### src/rtl/bus_arbiter.sv
// Shares one memory bus between the 6502 CPU wrapper and a DMA master, inserting
// fixed wait states and capping DMA bursts so the CPU always gets a slot.
module bus_arbiter #(
    parameter int AW          = 16,
    parameter int DW          = 8,
    parameter int WAIT_STATES = 1,
    parameter int MAX_BURST   = 4
) (
    input  logic          i_clk,
    input  logic          i_reset_n,
    input  logic [AW-1:0] i_cpu_addr,
    input  logic [DW-1:0] i_cpu_dat,
    input  logic          i_cpu_we,
    output logic [DW-1:0] o_cpu_dat,
    output logic          o_cpu_active,
    output logic          o_cpu_ack,
    input  logic          i_dma_req,
    input  logic [AW-1:0] i_dma_addr,
    input  logic [DW-1:0] i_dma_dat,
    input  logic          i_dma_we,
    output logic [DW-1:0] o_dma_dat,
    output logic          o_dma_ack,
    output logic          o_dma_grant,
    output logic [AW-1:0] o_mem_addr,
    output logic [DW-1:0] o_mem_dat,
    output logic          o_mem_we,
    output logic          o_mem_stb,
    input  logic [DW-1:0] i_mem_dat
);

    typedef enum logic {
        OWN_CPU = 1'b0,
        OWN_DMA = 1'b1
    } owner_t;

    localparam logic [3:0] WS_LAST       = 4'(WAIT_STATES);
    localparam logic [7:0] BURST_LAST    = 8'(MAX_BURST - 1);
    localparam logic       LAST_AT_START = (WAIT_STATES == 0);

    owner_t     owner_reg;
    logic [3:0] wcnt_reg;
    logic [7:0] bcnt_reg;
    // Registered decode of wcnt_reg == WS_LAST, i.e. this is the final cycle of the access
    logic       last_reg;
    logic       cpu_own;

    always_ff @(posedge i_clk or negedge i_reset_n) begin
        if (!i_reset_n) begin
            owner_reg <= OWN_CPU;
            wcnt_reg  <= 4'd0;
            bcnt_reg  <= 8'd0;
            last_reg  <= LAST_AT_START;
        end else begin
            case (owner_reg)
                OWN_CPU: begin
                    if (last_reg) begin
                        wcnt_reg <= 4'd0;
                        last_reg <= LAST_AT_START;
                        if (i_dma_req) begin
                            owner_reg <= OWN_DMA;
                            bcnt_reg  <= 8'd0;
                        end
                    end else begin
                        wcnt_reg <= wcnt_reg + 4'd1;
                        last_reg <= ((wcnt_reg + 4'd1) == WS_LAST);
                    end
                end
                OWN_DMA: begin
                    // A request withdrawn mid-access abandons it without an ack
                    if (!i_dma_req) begin
                        owner_reg <= OWN_CPU;
                        wcnt_reg  <= 4'd0;
                        last_reg  <= LAST_AT_START;
                    end else if (last_reg) begin
                        wcnt_reg <= 4'd0;
                        last_reg <= LAST_AT_START;
                        bcnt_reg <= bcnt_reg + 8'd1;
                        if (bcnt_reg == BURST_LAST) begin
                            owner_reg <= OWN_CPU;
                        end
                    end else begin
                        wcnt_reg <= wcnt_reg + 4'd1;
                        last_reg <= ((wcnt_reg + 4'd1) == WS_LAST);
                    end
                end
                default: begin
                    owner_reg <= OWN_CPU;
                    wcnt_reg  <= 4'd0;
                    last_reg  <= LAST_AT_START;
                end
            endcase
        end
    end

    assign cpu_own = (owner_reg == OWN_CPU);

    // Control outputs are gated by reset so an asserted reset silences the bus at once
    assign o_cpu_active = i_reset_n & cpu_own;
    assign o_cpu_ack    = i_reset_n & cpu_own & last_reg;
    assign o_dma_grant  = i_reset_n & ~cpu_own;
    assign o_dma_ack    = i_reset_n & ~cpu_own & last_reg & i_dma_req;
    assign o_mem_stb    = i_reset_n;
    assign o_mem_we     = i_reset_n & (cpu_own ? i_cpu_we : i_dma_we);

    assign o_mem_addr = cpu_own ? i_cpu_addr : i_dma_addr;
    assign o_mem_dat  = cpu_own ? i_cpu_dat : i_dma_dat;
    assign o_cpu_dat  = i_mem_dat;
    assign o_dma_dat  = i_mem_dat;

endmodule

### config.mk
export PLATFORM = asap7
export DESIGN_NAME = bus_arbiter
export DESIGN_NICKNAME = d
export VERILOG_FILES = /design/src/rtl/bus_arbiter.sv
export SDC_FILE = /design/constraint.sdc
export NUM_CORES = 1
export LEC_CHECK = 0
export BUFFER_PORTS_ARGS = -buffer_cell BUFx2_ASAP7_75t_R
export CAP_MARGIN = 5
export CORE_ASPECT_RATIO = 2
export CORE_MARGIN = 1
export CORE_UTILIZATION = 33
export CORNER = WC
export DETAILED_ROUTE_END_ITERATION = 7
export GPL_TIMING_DRIVEN = 0
export HOLD_SLACK_MARGIN = 12.0
export PLACE_DENSITY = 0.81
export SYNTH_ARGS = -nofsm -noshare
export SYNTH_HDL_FRONTEND = slang
export SYNTH_SLANG_ARGS = --single-unit
### constraint.sdc
# times in ps, capacitances in fF
create_clock -name i_clk -period 360 [get_ports i_clk]
set_input_delay 0 -clock i_clk [delete_from_list [all_inputs] [get_ports i_clk]]
set_output_delay 0 -clock i_clk [all_outputs]
set_load 1 [all_outputs]
== Word level (Yosys, flattened, before mapping) ==
Cells that the tools add are included.
W data, S select, Z words.

* Equal/unequal tests: 6
* Add/subtract/negate cells: 2
* Mux-type cells: 20
* Reductions and logical operators: 1
* Bitwise logic cells: 7

{| class="wikitable"
|+ Operators with widths
! operator !! count
|-
| $mux W8 || 5
|-
| $mux W16 || 1
|-
| $pmux W8 S2 || 1
|-
| $add A8 B1 Y8 const B || 1
|-
| $eq A8 B2 Y1 const B || 1
|-
| $mux W1 || 8
|-
| $mux W4 || 2
|-
| $pmux W4 S2 || 1
|-
| $and A1 B1 Y1 || 6
|-
| $ne A2 B2 Y1 const B || 3
|-
| $add A4 B1 Y4 const B || 1
|-
| $eq A4 B1 Y1 const B || 1
|-
| $pmux W1 S2 || 2
|-
| $reduce_and A4 Y1 || 1
|-
| $ne A2 B1 Y1 const B || 1
|-
| $not A1 Y1 || 1
|}

* Flip-flop bits (word level): 14
* Output and inout port bits: 46
* Input bits: 61
* Logic and storage cells: 40

== Depth between registers and ports, before layout ==
Gate-level depths: netlist of run 1.

* Depth after elaboration: 5
* Mapped depth: 5
* Gate-level depth less buffers: 4

== Worst setup path after synthesis of run 1 ==
No wires, ideal clock.

* Kind: register to register
* From: reg bcnt_reg[1]
* To: reg bcnt_reg[7]
* Period minus slack after synthesis: 363.3 ps
* Arrival: 330.1 ps
* Path slack: -3.3 ps
* Stages on the path, launching flop included: 5
* Path buffers: 0
* Cells stage by stage: DFFASRHQNx1 -> OR4x1 -> NOR3x1 -> AND5x1 -> OR3x2

* Longest elaborated chain between the ends: 4

{| class="wikitable"
|+ RTL lines
! element !! RTL line !! text
|-
| start, declared || 42 || <nowiki>logic [7:0] bcnt_reg;</nowiki>
|-
| start signal, assigned || 77 || <nowiki>bcnt_reg <= bcnt_reg + 8'd1;</nowiki>
|-
| $add A8 B1 Y8 || 77 ||
|-
| $mux W8 || 74 || <nowiki>end else if (last_reg) begin</nowiki>
|-
| $mux W8 || 70 || <nowiki>if (!i_dma_req) begin</nowiki>
|-
| $pmux W8 S2 || 54 || <nowiki>case (owner_reg)</nowiki>
|}

No other way between the ends. The select of a mux whose other input is x is not followed.
A chain may end at the register's enable or synchronous reset.

== Worst setup path after layout of run 1 ==
* From: reg bcnt_reg[2]
* To: reg bcnt_reg[7]

Same word-level chain as after synthesis.

==> load_flow_metrics.sql, run 1 <==
INSERT INTO impl_metrics (metric_group, metric, value, unit) VALUES
('run_status', 'outcome', 'finished, final reports clean', ''),
('yosys', 'ys.flop_type', 'DFFASRHQNx1', ''),
('detailed_routing', 'drt_iter0_drc', '11', ''),
('yosys', 'synthCells', '149', ''),
('detailed_routing', 'first_pass_iters', '2', ''),
('pwr', 'internal_power', '0.145', 'mW'),
('global_routing', 'global_route.usage.total', '0.0696', ''),
('detailed_routing', 'wirelength_m2', '142', 'um'),
('finish', 'multi_input_comb_area', '9.64', 'sq um'),
('global_routing', 'vias_in_the_first_global_route', '1872', ''),
('critical_path', 'cp_top_family', 'simple AND/OR/NAND/NOR gates', ''),
('critical_path', 'cells_traversed_along_the_worst_timing_path', 'OR4x1, NOR3x1, AND5x1, OR3x2', ''),
('global_routing', 'grt_residual_overflow', '0', ''),
('placement', 'finalWeightedCongestion', '0.514', ''),
('yosys', 'synth_cell_types', '25', ''),
('floorplanning', 'dieWidth', '7.12', 'um'),
('timing', 'finalCritPeriodShare', '0.990', ''),
('critical_path', 'worstPathMaxFanout', '5', ''),
('clock_tree', 'clockBufferDepth', '2', ''),
('pwr', 'max-vdd-ir-drop', '3120', 'uV'),
('floorplanning', 'core_area', '50.7', 'sq um'),
('global_routing', 'm4_global_route_usage', '0.0300', ''),
('floorplanning', 'die_height', '12.2', 'um'),
('flow_run', 'max-cap-violations', '0', ''),
('pwr', 'netSwitchingPower', '0.0860', 'mW'),
('yosys', 'post-synth-top-area-cell', 'DFFASRHQNx1', ''),
('global_routing', 'm2_usage', '0.124', ''),
('detailed_routing', 'ant_nets', '0', ''),
('critical_path', 'critical_path_arrival', '393', 'ps'),
('yosys', 'synthTopCellsByArea', 'DFFASRHQNx1 31%, AND2x2 17%, AO21x1 14%', ''),
('clock_tree', 'clkTransAtPathRegs', '37', 'ps'),
('yosys', 'yosys_register_bits', '14', ''),
('global_routing', 'busiest_layer_in_global_routing', 'M3', ''),
('clock_tree', 'cts_htree_levels', '1', ''),
('pwr', 'power_frac_seq', '0.293', ''),
('clock_tree', 'cts_tree', 'built', ''),
('worst_hold_path', 'hold_path_depth', '4', ''),
('critical_path', 'critPathKind', 'flip-flop to flip-flop', ''),
('floorplanning', 'start_util', '0.342', ''),
('critical_path', 'timing.reg2reg.setup_slack', '3', 'ps'),
('critical_path', 'critical_path_buf_inv_count', '0', ''),
('yosys', 'yosysSeqAreaShare', '0.306', ''),
('clock_tree', 'clock_sink_count', '14', ''),
('critical_path', 'regToRegEndpoint', 'bcnt_reg[7]', ''),
('floorplanning', 'core.rowCount', '37', ''),
('finish', 'final_net_count', '337', ''),
('pwr', 'power-per-cell-area', '8140', 'nW/um^2'),
('global_routing', 'grt_max_degree', '15', ''),
('yosys', 'netlist_area', '17.3', 'sq um'),
('pwr', 'comb_power_share', '0.632', ''),
('detailed_routing', 'routed_wire_length_on_m3', '234', 'um'),
('critical_path', 'r2r_start', 'bcnt_reg[2]', ''),
('worst_hold_path', 'hold_path.startpoint', 'i_dma_req', ''),
('timing', 'timing_hold_violations_final', '0', ''),
('yosys', 'synth_top_area_frac', '0.306', ''),
('finish', 'area_delta_synth_final', '63.8', '%'),
('finish', 'sequential_cell_area', '5.31', 'sq um'),
('critical_path', 'worst_path_max_delay_cell', 'DFFASRHQNx1', ''),
('pwr', 'power.clock.fraction', '0.075', ''),
('floorplanning', 'design.die.area', '87.2', 'sq um'),
('detailed_routing', 'wire_per_inst', '1.44', 'um'),
('detailed_routing', 'm4WireLength', '74', 'um'),
('pwr', 'power_switching_share', '0.372', ''),
('timing', 'number_of_max_slew_violations_in_the_final_report', '0', ''),
('clock_tree', 'cts_made_buffers', '3', ''),
('placement', 'post-dp-hpwl', '424', 'um'),
('timing', 'maxClockFrequency', '2800', 'MHz'),
('finish', 'largest_register_ff_count', '8', ''),
('timing', 'fin_skew', '4.75', 'ps'),
('pwr', 'total_leakage_power', '304', 'nW'),
('floorplanning', 'ios', '107', '');
-- tightest hold or removal path: stages --
cell	delay, ps
BUFx2	23
BUFx2	31
INVx1	26
AOI211x1	20
-- placed cells by master, fill, tap and decap left out, types with 3 or more instances in the layout --
cell,n
BUFx2,132
AND2x2,34
AO21x1,27
DFFASRHQNx1,14
TIEHIx1,14
INVx1,9
OA21x2,4
OR4x1,4
OR3x1,3
NOR2x1,3
AND5x1,3
-- power groups by stage --
stage	clock [mW]	sequential, mW	combinational, mW
after floorplan	0	0.0710	0.0934
after global placement	0	0.0739	0.129
after detailed placement	0	0.0745	0.130
after CTS	0.0176	0.0675	0.144
after global routing	0.0189	0.0685	0.154
final	0.0174	0.0676	0.146
-- area by class of cell --
class / instances / area share
sequential: 14 / 0.187
tap: 74 / 0.0761
timing repair buffer: 109 / 0.280
buffer: 25 / 0.0719
inverter: 10 / 0.0159
multi-input combinational: 99 / 0.340
clock buffer: 3 / 0.00771
tie: 14 / 0.0216
-- synthesized netlist by cell type (3+ instances only) --
cell,count
AO21x1,27
AND5x1,3
BUFx2,24
NOR2x1,3
OR4x1,4
DFFASRHQNx1,14
OA21x2,4
AND2x2,34
INVx1,10
OR3x1,3
-- logic make-up (layout without fill, tap and decap cells) --
| kind of cell | after synthesis | in the layout | share of synthesized area |
|---|---|---|---|
| buffers and inverters | 35 | 147 | 0.135 |
| other | 1 | 14 | 0.00253 |
| AND/OR/NAND/NOR | 56 | 56 | 0.298 |
| AO/OA/AOI/OAI | 41 | 41 | 0.240 |
| XOR/XNOR | 2 | 2 | 0.0185 |
| flip-flops | 14 | 14 | 0.306 |
-- metal layers --
| metal | part of all wire | up-vias |
|---|---|---|
| M3 | 0.47 | 147 |
| M7 | 0 | - |
| M2 | 0.28 | 873 |
| M4 | 0.15 | 51 |
| M6 | 0 | 0 |
| M5 | 0.10 | 0 |
| M1 | - | 723 |
-- repair_timing --
| item | in CTS | in global routing |
|---|---|---|
| setup buffers | 4 | 3 |
| resized for setup | 6 | 1 |
| endpoints found under the hold margin | 21 | 0 |
| pin swaps | 0 | 1 |
| hold buffers | 4 | 0 |
| setup endpoints to repair | 15 | 11 |
-- worst max-delay path by stage --
stage                            from     endpoint  slack [ps]  cells after the start
final                     bcnt_reg[2]  bcnt_reg[7]           3                      4
after global routing      bcnt_reg[2]  bcnt_reg[7]          -3                      4
after CTS                 bcnt_reg[2]  bcnt_reg[7]           3                      4
after detailed placement  bcnt_reg[1]  bcnt_reg[7]         -20                      4
after global placement    bcnt_reg[1]  bcnt_reg[7]         -18                      4
after floorplan           bcnt_reg[1]  bcnt_reg[7]         0.2                      4
-- through the flow --
step / std cells / setup slack, ps / hold WS, ps / instance area (sq um) / total power [mW]
global route: 348 / -3.30 / 14.6 / 28.4 / 0.241
CTS: 345 / 2.73 / 12.9 / 28.1 / 0.230
floorplan: 162 / 0.207 / -28.2 / 17.9 / 0.164
finish: 348 / 3.46 / 12.9 / 28.4 / 0.231
detailed placement: 334 / -20.3 / 22.1 / 27.2 / 0.204
global placement: 334 / -17.6 / 22.2 / 27.2 / 0.203
No activity file was read; power rests on OpenSTA's default activity.
==> run 2: changes to the inputs <==
--- a/config.mk
+++ b/config.mk
@@ -14,7 +14,7 @@
 export DETAILED_ROUTE_END_ITERATION = 7
 export GPL_TIMING_DRIVEN = 0
 export HOLD_SLACK_MARGIN = 12.0
-export PLACE_DENSITY = 0.81
+export PLACE_DENSITY = 0.79
 export SYNTH_ARGS = -nofsm -noshare
 export SYNTH_HDL_FRONTEND = slang
 export SYNTH_SLANG_ARGS = --single-unit
==> constraint.sdc (replaced) <==
# times in ps, capacitances in fF
create_clock -name i_clk -period 430 [get_ports i_clk]
set_input_delay 0 -clock i_clk [delete_from_list [all_inputs] [get_ports i_clk]]
set_output_delay 0 -clock i_clk [all_outputs]
set_load 1 [all_outputs]
==> run 2 against run 1 <==
Die area unchanged. Via count down 2.1%. Count of clock-buffer cells in the layout unchanged. Clock power down 17%. Total power down 20%. Sequential power down 8.9%. Critical path depth up 2. Critical path type is now flip-flop to primary output.
==> load_flow_metrics.sql, run 2 (synthesis results as in run 1) <==
INSERT INTO impl_metrics (metric_group, metric, value, unit) VALUES
('run_status', 'outcome', 'finished, final reports clean', ''),
('clock_tree', 'clk_root_buffer_cell', 'BUFx2', ''),
('finish', 'most_common_cell_after_layout_fill_and_taps_aside', 'BUFx2', ''),
('floorplanning', 'die_height', '12.2', 'um'),
('finish', 'share_of_the_core_filled_with_cells_in_the_final_layout', '0.548', ''),
('finish', 'leading_cell_types_in_the_layout_fill_and_taps_excluded', '130 x BUFx2, 34 x AND2x2, 27 x AO21x1', ''),
('global_routing', 'global_route.usage.total', '0.0653', ''),
('placement', 'finalWeightedCongestion', '0.509', ''),
('detailed_routing', 'drt_iter0_drc', '24', ''),
('critical_path', 'critical_path_arrival', '403', 'ps'),
('timing', 'final.min_clock_period', '403', 'ps'),
('finish', 'sequential_cell_area', '5.31', 'sq um'),
('placement', 'portBuffers', '98', ''),
('timing', 'tightest_slew', '102', 'ps'),
('clock_tree', 'cts_tree', 'built', ''),
('finish', 'final_net_count', '331', ''),
('floorplanning', 'ios', '107', ''),
('floorplanning', 'core.rowCount', '37', ''),
('floorplanning', 'design.die.area', '87.2', 'sq um'),
('placement', 'post-dp-hpwl', '417', 'um'),
('critical_path', 'setup.worst_path.start_class', 'flip-flop', ''),
('floorplanning', 'start_util', '0.342', ''),
('clock_tree', 'clkTransAtPathRegs', '36', 'ps'),
('pwr', 'total_leakage_power', '289', 'nW'),
('worst_hold_path', 'hold_class', 'input port to async pin', ''),
('timing', 'fin_skew', '3.92', 'ps'),
('clock_tree', 'clock_sink_count', '14', ''),
('timing', 'grt_setup_unrepaired', 'no', ''),
('pwr', 'max-vdd-ir-drop', '2460', 'uV'),
('floorplanning', 'core_area', '50.7', 'sq um'),
('detailed_routing', 'first_pass_iters', '2', ''),
('global_routing', 'first_pass_grt_wire_length', '751', 'um'),
('detailed_routing', 'drc_errors', '0', ''),
('finish', 'area_delta_synth_final', '60.4', '%'),
('timing', 'number_of_max_slew_violations_in_the_final_report', '0', ''),
('timing', 'maxClockFrequency', '2480', 'MHz'),
('timing', 'setup_tns', '0', 'ps'),
('critical_path', 'setup.worst_path.end_class', 'primary output', ''),
('global_routing', 'grt_residual_overflow', '0', ''),
('detailed_routing', 'wire_per_inst', '1.40', 'um'),
('floorplanning', 'dieWidth', '7.12', 'um'),
('timing', 'finalCritPeriodShare', '0.937', ''),
('finish', 'largest_register_ff_count', '8', ''),
('clock_tree', 'clock_insertion_delay_at_the_later_pin_of_the_skew_report', '61', 'ps'),
('finish', 'multi_input_comb_area', '9.64', 'sq um'),
('timing', 'timing_hold_violations_final', '0', ''),
('timing', 'slew_headroom', '0.682', ''),
('flow_run', 'max-cap-violations', '0', ''),
('critical_path', 'worstPathMaxFanout', '10', ''),
('clock_tree', 'cts-resized-gates', '0', ''),
('detailed_routing', 'routed-via-count', '1757', ''),
('finish', 'layout.filler_cells', '275', ''),
('detailed_routing', 'ant_nets', '0', ''),
('critical_path', 'critPathKind', 'flip-flop to primary output', ''),
('finish', 'insertedDiodeCount', '0', ''),
('global_routing', 'grt_max_degree', '15', ''),
('clock_tree', 'cts_made_buffers', '3', ''),
('clock_tree', 'clockBufferDepth', '2', ''),
('clock_tree', 'cts_htree_levels', '1', ''),
('finish', 'final_layout_size_suffix_gt1_frac', '0.653', ''),
('global_routing', 'vias_in_the_first_global_route', '1766', ''),
('detailed_routing', 'number_of_vias_per_cell', '5.14', ''),
('critical_path', 'critical_path_required', '430', 'ps'),
('pwr', 'power-per-cell-area', '6640', 'nW/um^2'),
('timing', 'finalSetupViolations', '0', ''),
('detailed_routing', 'wirelength', '478', 'um');
[run 2: cell count changes in the layout (fill, tap and decap cells not counted), sizes merged]
cell,change
BUF,-6
[run 2: worst max-delay path: stages, from the launching register on]
cell and delay (ps):
DFFASRHQNx1 89, BUFx2 47, INVx1 30, BUFx2 55, BUFx2 57, AO21x1 34
BUFx2 27
[run 2: cell type report]
class                           count  area share
Sequential cell                    14       0.191
Buffer                             25      0.0682
Clock buffer                        3     0.00787
Tap cell                           74      0.0777
Tie cell                           14      0.0220
Multi-Input combinational cell     99       0.347
Inverter                           10      0.0157
Timing Repair Buffer              103       0.270
[run 2: metrics by stage]
stage / worst slack, ps / hold slack, ps / instance area [sq um] / instances / total power [mW]
2_1_floorplan: 66.7 / -28.2 / 17.9 / 162 / 0.138
3_3_place_gp: 51.2 / 21.2 / 27.2 / 334 / 0.169
3_5_place_dp: 47.9 / 21.7 / 27.2 / 334 / 0.171
4_1_cts: 23.5 / 24.0 / 27.8 / 342 / 0.186
5_1_grt: 6.98 / 24.5 / 27.8 / 342 / 0.193
6_report: 27.2 / 21.7 / 27.8 / 342 / 0.185
[run 2: timing repair]
action                    CTS  global route
hold endpoints to repair   20             0
setup buffers               0             0
hold buffers                5             0
[run 2: routing by layer]
layer	GRT usage	up-vias	routed length, um	share of wire
M1	-	711	-	-
M2	0.124	854	145	0.30
M3	0.130	144	215	0.45
M4	0.0256	48	74	0.15
M5	0.0400	0	43	0.090
M6	0	0	0	0
M7	0	-	0	0
[run 2: final timing paths]
check	startpoint	to	slack [ps]	cells past startpoint
max	owner_reg	o_mem_dat[4]	27	6
min	i_reset_n	bcnt_reg[7]	22	4
max reg2reg	bcnt_reg[1]	bcnt_reg[7]	39	4
min reg2reg	wcnt_reg[3]	last_reg	95	1
max in group asynchronous	i_reset_n	bcnt_reg[0]	373	4
min in group i_clk	i_dma_req	bcnt_reg[0]	25	4
[run 2: power by group]
group	total (mW)	leakage, nW	switching [mW]	internal (mW)
combinational	0.109	256	0.0435	0.0648
sequential	0.0616	30.1	0.0168	0.0447
clock	0.0144	2.83	0.00876	0.00561
==> run 3: changes to the inputs <==
--- a/config.mk
+++ b/config.mk
@@ -7,14 +7,16 @@
 export LEC_CHECK = 0
 export BUFFER_PORTS_ARGS = -buffer_cell BUFx2_ASAP7_75t_R
 export CAP_MARGIN = 5
-export CORE_ASPECT_RATIO = 2
-export CORE_MARGIN = 1
-export CORE_UTILIZATION = 33
+export CELL_PAD_IN_SITES_DETAIL_PLACEMENT = 0
+export CELL_PAD_IN_SITES_GLOBAL_PLACEMENT = 2
+export CORE_ASPECT_RATIO = 0.8
+export CORE_MARGIN = 0.75
+export CORE_UTILIZATION = 24
 export CORNER = WC
 export DETAILED_ROUTE_END_ITERATION = 7
 export GPL_TIMING_DRIVEN = 0
 export HOLD_SLACK_MARGIN = 12.0
-export PLACE_DENSITY = 0.79
+export PLACE_DENSITY = 0.95
 export SYNTH_ARGS = -nofsm -noshare
 export SYNTH_HDL_FRONTEND = slang
 export SYNTH_SLANG_ARGS = --single-unit
==> run 3 against run 2 <==
Critical path depth did not move. Die area rose by 15%. Global-route usage fell by 0.78 points. Sequential cell count did not move. Count of clock-buffer cells in the layout rose by 1. Worst setup slack improved by 1.7 ps. Design area fell by 1.4%. Combinational power barely moved. Fmax rose by 0.42%. Critical endpoint is now o_mem_dat[5]. Largest power group unchanged. Highest routed layer unchanged.
==> load_flow_metrics.sql, run 3 (synthesis results as in run 1) <==
INSERT INTO impl_metrics (metric_group, metric, value, unit) VALUES
('run_status', 'outcome', 'finished, final reports clean', ''),
('finish', 'share_of_the_core_filled_with_cells_in_the_final_layout', '0.397', ''),
('clock_tree', 'clock_insertion_delay_at_the_later_pin_of_the_skew_report', '63', 'ps'),
('critical_path', 'critical_path_required', '430', 'ps'),
('floorplanning', 'die_height', '9.10', 'um'),
('pwr', 'max-vdd-ir-drop', '1560', 'uV'),
('floorplanning', 'design.die.area', '100', 'sq um'),
('placement', 'pre_cts_ws', '53.8', 'ps'),
('timing', 'tightest_slew', '96.4', 'ps'),
('critical_path', 'worstPathMaxFanout', '10', ''),
('detailed_routing', 'drc_errors', '0', ''),
('finish', 'final_layout_size_suffix_gt1_frac', '0.654', ''),
('timing', 'maxClockFrequency', '2490', 'MHz'),
('timing', 'postLayoutSetupSlackWorst', '28.8', 'ps'),
('detailed_routing', 'routed-via-count', '1788', ''),
('floorplanning', 'dieWidth', '11.0', 'um'),
('timing', 'finalCritPeriodShare', '0.933', ''),
('detailed_routing', 'ant_nets', '0', ''),
('finish', 'area_delta_synth_final', '58.1', '%'),
('critical_path', 'critical_path_arrival', '401', 'ps'),
('pwr', 'power.clock.fraction', '0.112', ''),
('clock_tree', 'post-cts-setup-buffer-count', '0', ''),
('timing', 'timing_hold_violations_final', '0', ''),
('timing', 'number_of_max_slew_violations_in_the_final_report', '0', ''),
('detailed_routing', 'drt_iter0_drc', '24', ''),
('global_routing', 'grt_max_degree', '15', ''),
('worst_hold_path', 'hold_class', 'input port to flip-flop', ''),
('finish', 'final_net_count', '331', ''),
('pwr', 'netSwitchingPower', '0.0698', 'mW'),
('detailed_routing', 'wirelength', '477', 'um'),
('global_routing', 'grt_residual_overflow', '0', ''),
('timing', 'grt_setup_unrepaired', 'no', ''),
('clock_tree', 'clkTransAtPathRegs', '40', 'ps'),
('floorplanning', 'core.rowCount', '27', ''),
('clock_tree', 'cts_made_buffers', '3', ''),
('floorplanning', 'ios', '107', ''),
('global_routing', 'global_route.usage.total', '0.0576', ''),
('floorplanning', 'start_util', '0.251', ''),
('placement', 'portBuffers', '98', ''),
('pwr', 'total_leakage_power', '294', 'nW'),
('finish', 'design_area', '27.4', 'sq um'),
('clock_tree', 'cts_htree_levels', '1', ''),
('critical_path', 'setup.worst_path.end_class', 'primary output', ''),
('global_routing', 'first_pass_grt_wire_length', '747', 'um'),
('placement', 'post-dp-hpwl', '399', 'um'),
('clock_tree', 'clk_root_buffer_cell', 'BUFx2', ''),
('pwr', 'power_switching_share', '0.365', ''),
('critical_path', 'setup.worst_path.start_class', 'flip-flop', ''),
('pwr', 'power-per-cell-area', '6990', 'nW/um^2'),
('flow_run', 'max-cap-violations', '0', ''),
('pwr', 'comb_power_share', '0.567', ''),
('clock_tree', 'clock_sink_count', '14', ''),
('pwr', 'power_frac_seq', '0.321', ''),
('pwr', 'internal_power', '0.121', 'mW'),
('clock_tree', 'cts_tree', 'built', ''),
('timing', 'setup_tns', '0', 'ps'),
('placement', 'post_dp_cell_area', '26.6', 'sq um'),
('detailed_routing', 'number_of_vias_per_cell', '5.54', ''),
('finish', 'largest_register_ff_count', '8', ''),
('finish', 'layout.filler_cells', '398', ''),
('clock_tree', 'clockBufferDepth', '2', ''),
('timing', 'slew_headroom', '0.699', ''),
('detailed_routing', 'wire_per_inst', '1.48', 'um'),
('detailed_routing', 'first_pass_iters', '3', ''),
('timing', 'fin_skew', '4.64', 'ps'),
('finish', 'insertedDiodeCount', '0', ''),
('finish', 'leading_cell_types_in_the_layout_fill_and_taps_excluded', '129 x BUFx2, 34 x AND2x2, 27 x AO21x1', ''),
('global_routing', 'vias_in_the_first_global_route', '1833', ''),
('placement', 'finalWeightedCongestion', '0.520', ''),
('timing', 'finalSetupViolations', '0', ''),
('finish', 'most_common_cell_after_layout_fill_and_taps_aside', 'BUFx2', ''),
('critical_path', 'critPathKind', 'flip-flop to primary output', ''),
('timing', 'final.min_clock_period', '401', 'ps'),
('floorplanning', 'core_area', '68.9', 'sq um');
-- run 3: cell types whose count changed in the layout (fill, tap and decap cells not counted), sizes merged --
cell	before	now
BUF	131	132
-- run 3: worst paths after layout --
| path | cells past startpoint | startpoint | to | slack (ps) |
|---|---|---|---|---|
| max | 6 | owner_reg | o_mem_dat[5] | 29 |
| min | 4 | i_dma_req | bcnt_reg[0] | 20 |
| max reg2reg | 4 | bcnt_reg[0] | bcnt_reg[7] | 47 |
| min reg2reg | 1 | bcnt_reg[5] | bcnt_reg[5] | 94 |
| max in group asynchronous | 4 | i_reset_n | owner_reg | 373 |
| min in group asynchronous | 4 | i_reset_n | wcnt_reg[2] | 21 |
-- run 3: metrics by stage --
| step | instances | total power [mW] | hold WS [ps] |
|---|---|---|---|
| final | 323 | 0.191 | 20.1 |
| after global routing | 323 | 0.202 | 20.3 |
| after CTS | 323 | 0.193 | 17.8 |
| after detailed placement | 314 | 0.171 | 22.0 |
| after global placement | 314 | 0.170 | 21.7 |
| after floorplan | 162 | 0.138 | -28.2 |
-- run 3: layer usage --
metal,track usage,vias to the layer above,routed length (um)
M1,-,712,-
M3,0.105,140,186
M6,0,0,0
M7,0,-,0
M2,0.115,854,167
M5,0.0345,0,74
M4,0.0294,82,48
-- run 3: final cells by class --
cell class	instances	area (sq um)	area share
tie cells	14	0.612	0.0224
plain buffers	25	1.91	0.0698
inverters	10	0.437	0.0160
flip-flops and latches	14	5.31	0.194
well taps	54	1.57	0.0575
repair buffers	103	7.51	0.274
multi-input cells	99	9.64	0.352
clock buffers	4	0.394	0.0144
-- run 3: critical path: stages, from the launching register on --
cell and delay (ps):
DFFASRHQNx1 91, BUFx2 49, INVx1 32, BUFx2 55, BUFx3 50, AO21x1 32, BUFx2 28
-- run 3: power groups by stage --
stage	registers, mW	clock network, mW	logic, mW
finish	0.0614	0.0214	0.109
floorplan	0.0594	0	0.0782
global placement	0.0620	0	0.108
CTS	0.0615	0.0222	0.110
global route	0.0631	0.0234	0.115
detailed placement	0.0623	0	0.109
-- run 3: what timing repair did --
action / 4_1_cts / 5_1_grt
setup endpoints to repair: 0 / 10
endpoints found under the hold margin: 24 / 0
hold buffers: 5 / 0
resized for setup: 0 / 1
